[src/rtl/div_iter.sv]
`default_nettype none
// ============================================================================
// Module      : div_iter
// Description : Iterative 32-bit signed/unsigned radix-2 restoring divider
//               for the execute stage (DIV/DIVU -> LO/HI). Fixed 32-cycle
//               latency from the accept edge, valid/ready on input and
//               output, synchronous flush via cancel.
// Ports       : clk        - clock, rising edge
//               resetn     - synchronous reset, active low
//               div_valid  - operand request        div_ready - can accept
//               div_signed - 1 = DIV, 0 = DIVU
//               x, y       - dividend, divisor
//               cancel     - kill any operation (wins over everything)
//               out_valid  - result available       out_ready - result taken
//               s, r       - quotient (LO), remainder (HI)
//               div_zero   - result came from a zero divisor
// Revision    : 1.0 - initial release
// ============================================================================
module div_iter (
    input  logic        clk,
    input  logic        resetn,
    input  logic        div_valid,
    output logic        div_ready,
    input  logic        div_signed,
    input  logic [31:0] x,
    input  logic [31:0] y,
    input  logic        cancel,
    output logic        out_valid,
    input  logic        out_ready,
    output logic [31:0] s,
    output logic [31:0] r,
    output logic        div_zero
);

    localparam logic [1:0] S_IDLE   = 2'd0;
    localparam logic [1:0] S_BUSY   = 2'd1;
    localparam logic [1:0] S_DONE   = 2'd2;
    localparam logic [4:0] LAST_ITR = 5'd31;

    logic [1:0]  state_q, state_d;
    logic [4:0]  cnt_q;
    logic [31:0] dvd_q;      // dividend magnitude, consumed MSB first
    logic [31:0] dvs_q;      // divisor magnitude
    logic [31:0] rem_q;      // partial remainder (always < divisor)
    logic [31:0] quo_q;      // quotient shift register
    logic        sgnq_q, sgnr_q, zero_q;
    logic [31:0] xraw_q;
    logic [31:0] s_q, r_q;
    logic        dz_q;

    logic        w_accept;
    logic        w_last;
    logic [31:0] w_x_mag, w_y_mag;
    logic [32:0] w_partial, w_trial;
    logic        w_take;
    logic [31:0] w_rem_nx, w_quo_nx;
    logic [31:0] w_s_fin, w_r_fin;
    logic        w_unused_msb;

    // ---------------- state register ----------------
    always_ff @(posedge clk) begin
        if (!resetn) begin
            state_q <= S_IDLE;
        end else begin
            state_q <= state_d;
        end
    end

    // ---------------- next-state logic ----------------
    always_comb begin
        state_d = state_q;
        if (cancel) begin
            state_d = S_IDLE;
        end else begin
            case (state_q)
                S_IDLE:  if (div_valid)        state_d = S_BUSY;
                S_BUSY:  if (cnt_q == LAST_ITR) state_d = S_DONE;
                S_DONE:  if (out_ready)        state_d = S_IDLE;
                default:                       state_d = S_IDLE;
            endcase
        end
    end

    // ---------------- output logic (registered state only) ----------------
    always_comb begin
        div_ready = (state_q == S_IDLE);
        out_valid = (state_q == S_DONE);
        s         = s_q;
        r         = r_q;
        div_zero  = dz_q;
    end

    // ---------------- datapath ----------------
    assign w_accept = (state_q == S_IDLE) && div_valid && !cancel;
    assign w_last   = (state_q == S_BUSY) && !cancel && (cnt_q == LAST_ITR);

    // Negating 0x80000000 yields 0x80000000, which read as unsigned is the
    // correct magnitude 2^31.
    assign w_x_mag = (div_signed && x[31]) ? (32'd0 - x) : x;
    assign w_y_mag = (div_signed && y[31]) ? (32'd0 - y) : y;

    // The remainder stays below the divisor, so it fits in 32 bits; the
    // shifted-in partial needs 33. A borrow out of bit 32 means "doesn't fit".
    assign w_partial    = {rem_q, dvd_q[31]};
    assign w_trial      = w_partial - {1'b0, dvs_q};
    assign w_take       = ~w_trial[32];
    assign w_rem_nx     = w_take ? w_trial[31:0] : w_partial[31:0];
    assign w_quo_nx     = {quo_q[30:0], w_take};
    assign w_unused_msb = w_partial[32];

    assign w_s_fin = zero_q ? 32'hFFFF_FFFF
                            : (sgnq_q ? (32'd0 - w_quo_nx) : w_quo_nx);
    assign w_r_fin = zero_q ? xraw_q
                            : (sgnr_q ? (32'd0 - w_rem_nx) : w_rem_nx);

    always_ff @(posedge clk) begin
        if (!resetn) begin
            cnt_q  <= 5'd0;
            dvd_q  <= 32'd0;
            dvs_q  <= 32'd0;
            rem_q  <= 32'd0;
            quo_q  <= 32'd0;
            sgnq_q <= 1'b0;
            sgnr_q <= 1'b0;
            zero_q <= 1'b0;
            xraw_q <= 32'd0;
            s_q    <= 32'd0;
            r_q    <= 32'd0;
            dz_q   <= 1'b0;
        end else if (w_accept) begin
            cnt_q  <= 5'd0;
            dvd_q  <= w_x_mag;
            dvs_q  <= w_y_mag;
            rem_q  <= 32'd0;
            quo_q  <= 32'd0;
            sgnq_q <= div_signed & (x[31] ^ y[31]);
            sgnr_q <= div_signed & x[31];
            zero_q <= (y == 32'd0);
            xraw_q <= x;
        end else if ((state_q == S_BUSY) && !cancel) begin
            cnt_q <= cnt_q + 5'd1;
            dvd_q <= {dvd_q[30:0], 1'b0};
            rem_q <= w_rem_nx;
            quo_q <= w_quo_nx;
            if (w_last) begin
                s_q  <= w_s_fin;
                r_q  <= w_r_fin;
                dz_q <= zero_q;
            end
        end
    end

endmodule
`default_nettype wire

[config.mk]
export PLATFORM = ihp-sg13g2
export DESIGN_NAME = div_iter
export DESIGN_NICKNAME = d
export VERILOG_FILES = /design/src/rtl/div_iter.sv
export SDC_FILE = /design/constraint.sdc
export NUM_CORES = 1
export LEC_CHECK = 0
export BUFFER_PORTS_ARGS = -buffer_cell sg13g2_buf_2
export CORE_MARGIN = 22
export CORE_UTILIZATION = 35
export DETAILED_ROUTE_END_ITERATION = 12
export SLEW_MARGIN = 20
export SYNTH_ARGS = -nofsm -noshare
export SYNTH_HDL_FRONTEND = slang
export SYNTH_SLANG_ARGS = --single-unit
[constraint.sdc]
create_clock -name clk -period 5.3 [get_ports clk]
set_input_delay 1.06 -clock clk [delete_from_list [all_inputs] [get_ports clk]]
set_output_delay 1.06 -clock clk [all_outputs]
set_load 0.02 [all_outputs]
## Word-level counts from Yosys, hierarchy flattened

Index checks and enable logic that the tools add are counted.
W data, S select, Z words.

- Add/subtract/negate cells: 6
- Multipliers: 0
- Divide/modulo/power cells: 0
- $lt $le $gt $ge: 0
- Equality and inequality tests: 6
- Shift operators: 0
- Mux-type cells: 13
- Bitwise operators: 6
- Reductions and logical operators: 14

Operators with widths:

| operator | count |
|---|---|
| $mux W32 | 9 |
| $sub A1 B32 Y32 const A | 4 |
| $sub A33 B32 Y33 | 1 |
| $logic_not A32 Y1 | 1 |
| $logic_and A1 B1 Y1 | 6 |
| $mux W2 | 3 |
| $pmux W2 S3 | 1 |
| $reduce_and A3 Y1 | 2 |
| $add A5 B1 Y5 const B | 1 |
| $eq A5 B5 Y1 const B | 1 |
| $ne A2 B1 Y1 const B | 2 |
| $reduce_or A2 Y1 | 2 |
| $not A1 Y1 | 3 |
| $and A1 B1 Y1 | 2 |
| $eq A2 B1 Y1 const B | 1 |
| $eq A2 B2 Y1 const B | 1 |
| $logic_not A2 Y1 | 1 |
| $ne A2 B2 Y1 const B | 1 |
| $reduce_bool A2 Y1 | 1 |
| $logic_not A1 Y1 | 1 |
| $xor A1 B1 Y1 | 1 |

- Bits in registers: 234
- Bits in latches: 0
- Bits in writable memories: 0
- Bits in read-only memories: 0
- Input bits: 70
- Logic and storage cells: 58
- Memories kept: 0

## Logic depth before layout (Yosys ltp)

Gate-level depths: netlist of run 1.

- Depth in word-level cells: 5
- Depth in mapped cells: 24

## Worst setup path after synthesis of run 1

OpenSTA, ideal clock, no wires.

- Path type: input to register
- Start point: input x[0]
- End point: register dvd_q[31]
- Library setup time: 128 ps
- Arrival time: 3376 ps
- Required time: 5172 ps
- Setup slack: 1796 ps
- Stages on the path: 20
- Cell sequence: buf_1 > or4_1 > buf_1 > nor4_2 > and4_1 > buf_1 > nand4_1 > buf_1 > or4_1 > or4_1 > buf_1 > nor4_1 > nand2b_1 > nor2_1 > nand2b_1 > nor3_1 > nand2_1 > o21ai_1 > nand4_1 > o21ai_1

- Word-level cells in the longest chain between the ends: 3

RTL lines:

| what | line | source |
|---|---|---|
| from (decl) | 25 | `input logic [31:0] x,` |
| $sub A1 B32 Y32 | 99 | `assign w_x_mag = (div_signed && x[31]) ? (32'd0 - x) : x;` |
| $mux W32 | 99 |  |
| $mux W32 | 130 | `end else if (w_accept) begin` |
| to (signal assigned) | 132 | `dvd_q <= w_x_mag;` |
| to (signal assigned) | 142 | `dvd_q <= {dvd_q[30:0], 1'b0};` |
| to (decl) | 42 | `logic [31:0] dvd_q;` |

Every way passes these cells.
A chain may end at the register's enable or synchronous reset.

## Final worst setup path of run 1

- Start point: register dvs_q[0]
- End point: register r_q[31] (netlist: r[31])

- Word-level cells in the longest chain between the ends: 5

RTL lines:

| what | line | source |
|---|---|---|
| from (decl) | 43 | `logic [31:0] dvs_q;` |
| from (signal assigned) | 133 | `dvs_q <= w_y_mag;` |
| $sub A33 B32 Y33 * | 105 | `assign w_trial = w_partial - {1'b0, dvs_q};` |
| $mux W32 * | 107 | `assign w_rem_nx = w_take ? w_trial[31:0] : w_partial[31:0];` |
| $sub A1 B32 Y32 | 114 | `: (sgnr_q ? (32'd0 - w_rem_nx) : w_rem_nx);` |
| $mux W32 * | 114 |  |
| $mux W32 * | 113 | `assign w_r_fin = zero_q ? xraw_q` |
| to (signal assigned) | 147 | `r_q <= w_r_fin;` |
| to (decl) | 48 | `logic [31:0] s_q, r_q;` |

Mark *: on every way between the ends. The rest lies on a longest branch, timed or not.

==> results of run 1 <==
[cells in the final DEF (no fill, tap or decap), drive strengths merged]
master	instances
a21o	21
a21oi	239
a221oi	33
a22oi	11
and2	33
and3	24
and4	9
buf	353
dfrbpq	234
inv	61
mux2	15
nand2	318
nand2b	46
nand3	56
nand3b	12
nand4	34
nor2	253
nor2b	37
nor3	90
nor4	39
o21ai	163
or2	29
or3	12
or4	14
tiehi	234
xnor2	112
xor2	65
[worst max-delay path: cells and delay by family (launching register included)]
kind / cells / cell delay (ns)
AO/OA/AOI/OAI: 6 / 1.65
AND/OR/NAND/NOR: 9 / 1.78
flip-flops: 1 / 0.27
buffers and inverters: 1 / 0.19
[report_power, final]
group	total [mW]	internal (mW)	switching [mW]
Sequential	2.48	2.45	0.0319
Combinational	0.675	0.240	0.434
Clock	1.72	1.15	0.568
[state kept, by name (all words and copies together) (netlist names)]
name      count
dvd_q        32
dvs_q        32
r            32
rem_q        32
s            32
xraw_q       32
quo_q        31
cnt_q         5
state_q       2
div_zero      1
sgnq_q        1
sgnr_q        1
zero_q        1
[cell families after synthesis]
family,after synthesis
xor gates and xnor gates,177
DFF,234
muxes,15
AOI/OAI and AO/OA,467
other,1
and+or+nand+nor,1006
buffers and inverters,348
[area by class of cell]
| type | count | area [um^2] | share of cell area (%) |
|---|---|---|---|
| multi-input cells | 1665 | 16020 | 47.22 |
| flip-flops and latches | 234 | 11460 | 33.79 |
| repair buffers | 311 | 2506 | 7.386 |
| clock buffers | 42 | 1905 | 5.616 |
| tie cells | 234 | 1698 | 5.006 |
| inverters | 61 | 332.0 | 0.9787 |
[routing by layer]
metal / vias to the layer above / global-route usage [%]
Metal5: - / 0
Metal4: 6 / 0.1396
Metal3: 421 / 12.49
Metal2: 7094 / 20.02
Metal1: 8006 / -
[worst min path at each step]
stage             start  endpoint  slack, ns  cells past startpoint
4_1_cts        cnt_q[4]  cnt_q[4]       0.28                      2
2_1_floorplan  cnt_q[4]  cnt_q[4]       0.26                      2
5_1_grt        cnt_q[4]  cnt_q[4]       0.30                      2
3_5_place_dp   cnt_q[4]  cnt_q[4]       0.28                      2
6_report       cnt_q[4]  cnt_q[4]       0.28                      2
3_3_place_gp   cnt_q[4]  cnt_q[4]       0.27                      2
[metrics by stage]
stage / util [%] / setup WS (ns)
5_1_grt: 39.81 / 0.9930
3_5_place_dp: 37.57 / 1.373
3_3_place_gp: 37.57 / 1.484
4_1_cts: 39.81 / 1.422
6_report: 39.81 / 1.288
2_1_floorplan: - / 1.796
==> qor.json, run 1 <==
{
  "run_status": {
    "outcome": "finished, final reports clean"
  },
  "final_layout": {
    "final_area_mm2": 0.03393,
    "area_growth_pct": 12.67,
    "layoutNonFillerInstCount": 2547,
    "layout-drive-gt1-share_pct": 7.774,
    "antenna_cells_inserted": 0,
    "nFillCells": 5495,
    "layout.nets": 2616
  },
  "grt": {
    "grt-ovfl-total": 0,
    "maximum_number_of_pins_on_one_net_before_global_route_repair": 9,
    "antenna_found_initial": 0,
    "first_global_vias": 15440,
    "grt_pass1_wl_um": 106600,
    "track_usage_pct": 7.965
  },
  "drt": {
    "detail_route.iter0.violations": 1001,
    "wl_metal4_um": 3007,
    "route.vias.total": 15530,
    "routed_wl_um": 69840,
    "metal3WireLength_um": 30680,
    "drt_drc_violations_left": 0,
    "first_pass_iters": 5,
    "route.detailed.vias_per_inst": 6.096,
    "metal2Wirelength_um": 36140,
    "post_drt_wl_per_cell_um": 27.42,
    "routed.top_layer": "Metal5",
    "antenna_violating_nets_post_route": 0
  },
  "logic_synthesis": {
    "synth_comb_area_leader": "simple AND/OR/NAND/NOR gates",
    "muxShareOfSynthArea_pct": 0.9038,
    "synth-compound-area-share_pct": 15.02,
    "synth_seq_cells": 234,
    "synth_top_area_cell": "sg13g2_dfrbpq_1",
    "synth_simple_gate_area_share_pct": 28.75,
    "netlist_top_cells_count": "sg13g2_nand2_1 (316), sg13g2_nor2_1 (251), sg13g2_buf_1 (240)",
    "synth.cell_area_mm2": 0.03011,
    "ys_dominant_reg_cell": "sg13g2_dfrbpq_1",
    "seq_area_frac_synth_pct": 38.07,
    "synth_top_cell_area_share_pct": 38.07,
    "netlist-cell-type-count": 37,
    "synth.most_common_cell": "sg13g2_nand2_1",
    "number_of_instances_in_the_synthesized_netlist": 2248,
    "yosys.area_share.xor_xnor_pct": 8.532,
    "synth.top_cells.by_area": "sg13g2_dfrbpq_1 (38%), sg13g2_nand2_1 (7.6%), sg13g2_a21oi_1 (7.1%)",
    "synthesis.yosys.warnings": 1,
    "syn-mean-instance-area_um2": 13.39
  },
  "clocking": {
    "cts_num_sinks": 234,
    "ctsHtreeMaxLevel": 3,
    "clk_pin_slew_worst_setup_hold_paths_ns": 0.03,
    "post_cts_resize_count": 0,
    "cts_tree": "done",
    "cts_post_setup_buffers_inserted": 0,
    "clk_path_buf_depth": 3,
    "ctsRootBufferMaster": "sg13g2_buf_16",
    "clk_latency_ns": 0.27,
    "cts_buffers": 39,
    "cts-hold-fix-buffers": 0
  },
  "power": {
    "pwr_cell_area_mw_per_mm2": 143.9,
    "power.total_mw": 4.881,
    "p_leak_nw": 3329,
    "irDropWorstVdd_v": 0.005611
  },
  "critical_path": {
    "critical-path-slowest-cell": "sg13g2_a221oi_1",
    "cp_launch_point": "dvs_q[0]",
    "r2r-start": "dvs_q[0]",
    "timing.reg2reg.setup_slack_ns": 1.29,
    "worst_ep_required_time_ns": 5.44,
    "r2r_end": "r[31]",
    "setup.worst_path.end_class": "flip-flop",
    "critPathMaxFanout": 8,
    "crit_end": "r[31]",
    "critical_path.max_stage_delay_ns": 0.44,
    "crit_arrival_ns": 4.16,
    "setup.worst_path.start_class": "flip-flop",
    "r2r_cells": 16,
    "critical_path.cell_chain": "nand2b_2, a221oi_1, a21oi_2, o21ai_1, a21oi_2, o21ai_1, and3_1, buf_1, nor2_1, a221oi_1, nand4_1, nor4_2, nand2_2, or3_1, nor4_1, or3_1",
    "path_class": "reg2reg"
  },
  "timing": {
    "timing.fmax_mhz": 249.3,
    "worst-slew-pin-transition_ns": 1.033,
    "timing.hold.ws_ns": 0.2843,
    "timing.max_slew.rel_slack_pct": 58.82,
    "setup_tns_ns": 0,
    "finalSetupViolations": 0,
    "final_max_slew_viol_count": 0,
    "final.period_utilization_pct": 75.69,
    "drv_fanout": 0,
    "min_cycle_time_layout_ns": 4.012,
    "timing.final.hold_violations": 0,
    "finClkSkew_ns": 0.01013,
    "grt_setup_unrepaired": "no"
  },
  "placement": {
    "place.port_buffers": 136,
    "detailed_place_hpwl_um": 57210,
    "placed_area_mm2": 0.03202,
    "placed_cells_incl_taps": 2505,
    "global_placement_routability_congestion": 0.5249
  },
  "floorplanning": {
    "placeableCoreArea_mm2": 0.08522,
    "nWellTaps": 0,
    "chip_width_um": 337.3,
    "initial_core_util_pct": 35.33,
    "std_cell_rows": 77,
    "die_height_um": 337.3,
    "die_area_mm2": 0.1138,
    "io_pins": 137
  },
  "run": {
    "maxCapViolations": 0
  },
  "hold_path": {
    "worstHoldPathType": "reg2reg"
  }
}
Note: power is estimated with default switching activity, not from simulation.
==> inputs of run 2 (changes only) <==
==> constraint.sdc (replaced) <==
create_clock -name clk -period 3.8 [get_ports clk]
set_input_delay 0.76 -clock clk [delete_from_list [all_inputs] [get_ports clk]]
set_output_delay 0.76 -clock clk [all_outputs]
set_load 0.02 [all_outputs]
==> run 2 against run 1 <==
First-iteration DRC count up 3.0%. Sequential share of layout area is 0.28 points lower. Clock power increased by 40%. Power rose by 40%. Sequential cell count unchanged. Critical endpoint is now r[22]. Largest cell class unchanged. Highest routed layer unchanged.
==> qor.json, run 2 (synthesis gave the netlist of run 1 again) <==
{
  "grt": {
    "antenna_found_initial": 0,
    "grt_pass1_wl_um": 105100,
    "grt-ovfl-total": 0,
    "first_global_vias": 15270,
    "maximum_number_of_pins_on_one_net_before_global_route_repair": 9,
    "track_usage_pct": 7.869
  },
  "clocking": {
    "cts_num_sinks": 234,
    "ctsRootBufferMaster": "sg13g2_buf_16",
    "ctsHtreeMaxLevel": 3,
    "clk_pin_slew_worst_setup_hold_paths_ns": 0.02,
    "clk_latency_ns": 0.27,
    "cts-hold-fix-buffers": 0,
    "clk_path_buf_depth": 3,
    "cts_tree": "done",
    "cts_buffers": 39
  },
  "placement": {
    "detailed_place_hpwl_um": 56790,
    "global_placement_routability_congestion": 0.5153,
    "dp_slack_ns": 0.2841,
    "place.port_buffers": 136,
    "placed_area_mm2": 0.03225
  },
  "floorplanning": {
    "die_area_mm2": 0.1138,
    "nWellTaps": 0,
    "chip_width_um": 337.3,
    "placeableCoreArea_mm2": 0.08522,
    "initial_core_util_pct": 35.33,
    "die_height_um": 337.3,
    "io_pins": 137,
    "std_cell_rows": 77
  },
  "power": {
    "p_leak_nw": 3310,
    "pwr_cell_area_mw_per_mm2": 199.8,
    "irDropWorstVdd_v": 0.006396
  },
  "hold_path": {
    "hp-start": "cnt_q[4]",
    "worstHoldPathType": "reg2reg",
    "min_delay_path_depth": 2,
    "min_to": "cnt_q[4]"
  },
  "final_layout": {
    "nFillCells": 5491,
    "layout_common_cells": "sg13g2_nand2_1 (316), sg13g2_nor2_1 (251), sg13g2_a21oi_1 (237), sg13g2_dfrbpq_1 (234), sg13g2_tiehi (234)",
    "layout.nets": 2652,
    "antenna_cells_inserted": 0,
    "layout_commonest_cell": "sg13g2_nand2_1",
    "area_growth_pct": 13.62,
    "final_area_mm2": 0.03421,
    "layout-drive-gt1-share_pct": 7.859
  },
  "drt": {
    "first_pass_iters": 4,
    "route.vias.total": 15560,
    "drt_drc_violations_left": 0,
    "post_drt_wl_per_cell_um": 26.90,
    "routed_wl_um": 69490,
    "detail_route.iter0.violations": 1031,
    "antenna_violating_nets_post_route": 0,
    "route.detailed.vias_per_inst": 6.022
  },
  "critical_path": {
    "worst_ep_required_time_ns": 3.94,
    "r2r_cells": 19,
    "setup.worst_path.start_class": "flip-flop",
    "critical_path.cell_chain": "buf_1, nand2b_1, a221oi_1, nor3_1, o21ai_1, inv_1, nor2_1, and3_1, buf_2, nor4_1, nor4_2, nand4_1, nor4_2, buf_8, buf_1, nand3_1, a21o_1, and4_1, nor2_1",
    "r2r_end": "r[22]",
    "critical-path-slowest-cell": "sg13g2_o21ai_1",
    "setup.worst_path.end_class": "flip-flop",
    "path_class": "reg2reg",
    "critical_path.max_stage_delay_ns": 0.38,
    "r2r-start": "dvs_q[29]",
    "crit_arrival_ns": 3.55,
    "timing.reg2reg.setup_slack_ns": 0.38,
    "critPathMaxFanout": 8
  },
  "timing": {
    "drv_fanout": 0,
    "finalSetupViolations": 0,
    "timing.max_slew.rel_slack_pct": 81.83,
    "min_cycle_time_layout_ns": 3.417,
    "worst-slew-pin-transition_ns": 0.4557,
    "setup_tns_ns": 0,
    "finClkSkew_ns": 0.007002,
    "worst_slack_ns": 0.3832,
    "final.period_utilization_pct": 89.92,
    "final_max_slew_viol_count": 0,
    "timing.fmax_mhz": 292.7,
    "timing.final.hold_violations": 0,
    "grt_setup_unrepaired": "no"
  },
  "run_status": {
    "outcome": "finished, final reports clean"
  },
  "run": {
    "maxCapViolations": 0
  }
}
-- run 2: how the worst max path moves through the flow --
stage	from	endpoint	slack, ns	cells past startpoint
after global routing	dvs_q[0]	r[31]	0.03	17
after floorplan	x[0]	dvd_q[31]	0.60	20
after global placement	x[0]	dvd_q[31]	0.35	16
final	dvs_q[29]	r[22]	0.38	19
after detailed placement	dvs_q[0]	r[31]	0.28	17
after CTS	dvs_q[0]	r[22]	0.29	18
-- run 2: worst max-delay path: cells and delay by family, from the launching register on --
family	cells	cell delay, ns
flops	1	0.23
simple gates	11	1.62
compound gates	3	0.74
buf+inv	5	0.69
-- run 2: metal layers --
layer	vias up	routed length, um	global-route usage, %
Metal5	-	16	0
Metal3	419	30960	12.66
Metal2	7060	35580	19.25
Metal4	4	2923	0.2565
Metal1	8073	-	-
-- run 2: final cells by class --
cell class | count | area, um^2 | share of cell area, %
Timing Repair Buffer | 347 | 2789 | 8.151
Clock buffer | 42 | 1905 | 5.569
Tie cell | 234 | 1698 | 4.964
Multi-Input combinational cell | 1665 | 16020 | 46.84
Inverter | 61 | 332.0 | 0.9705
Sequential cell | 234 | 11460 | 33.51
-- run 2: where the power goes --
part	internal, mW	switching [mW]
combinational	0.360	0.616
sequential	3.42	0.0437
clock	1.61	0.790
-- run 2: timing repair --
item                                    in CTS  in global routing
setup buffers                                0                  5
resized for setup                            0                  1
endpoints found under the setup margin       0                 11
-- run 2: through the flow --
stage               instances  util, %  hold slack, ns  power, mW
detailed placement       2536    37.84          0.2773      4.436
global placement         2536    37.84          0.2774      4.419
global route             2583    40.14          0.3061      7.064
finish                   2583    40.14          0.2838      6.837
floorplan                2481        -          0.2629      4.201
CTS                      2578    40.08          0.2842      6.845
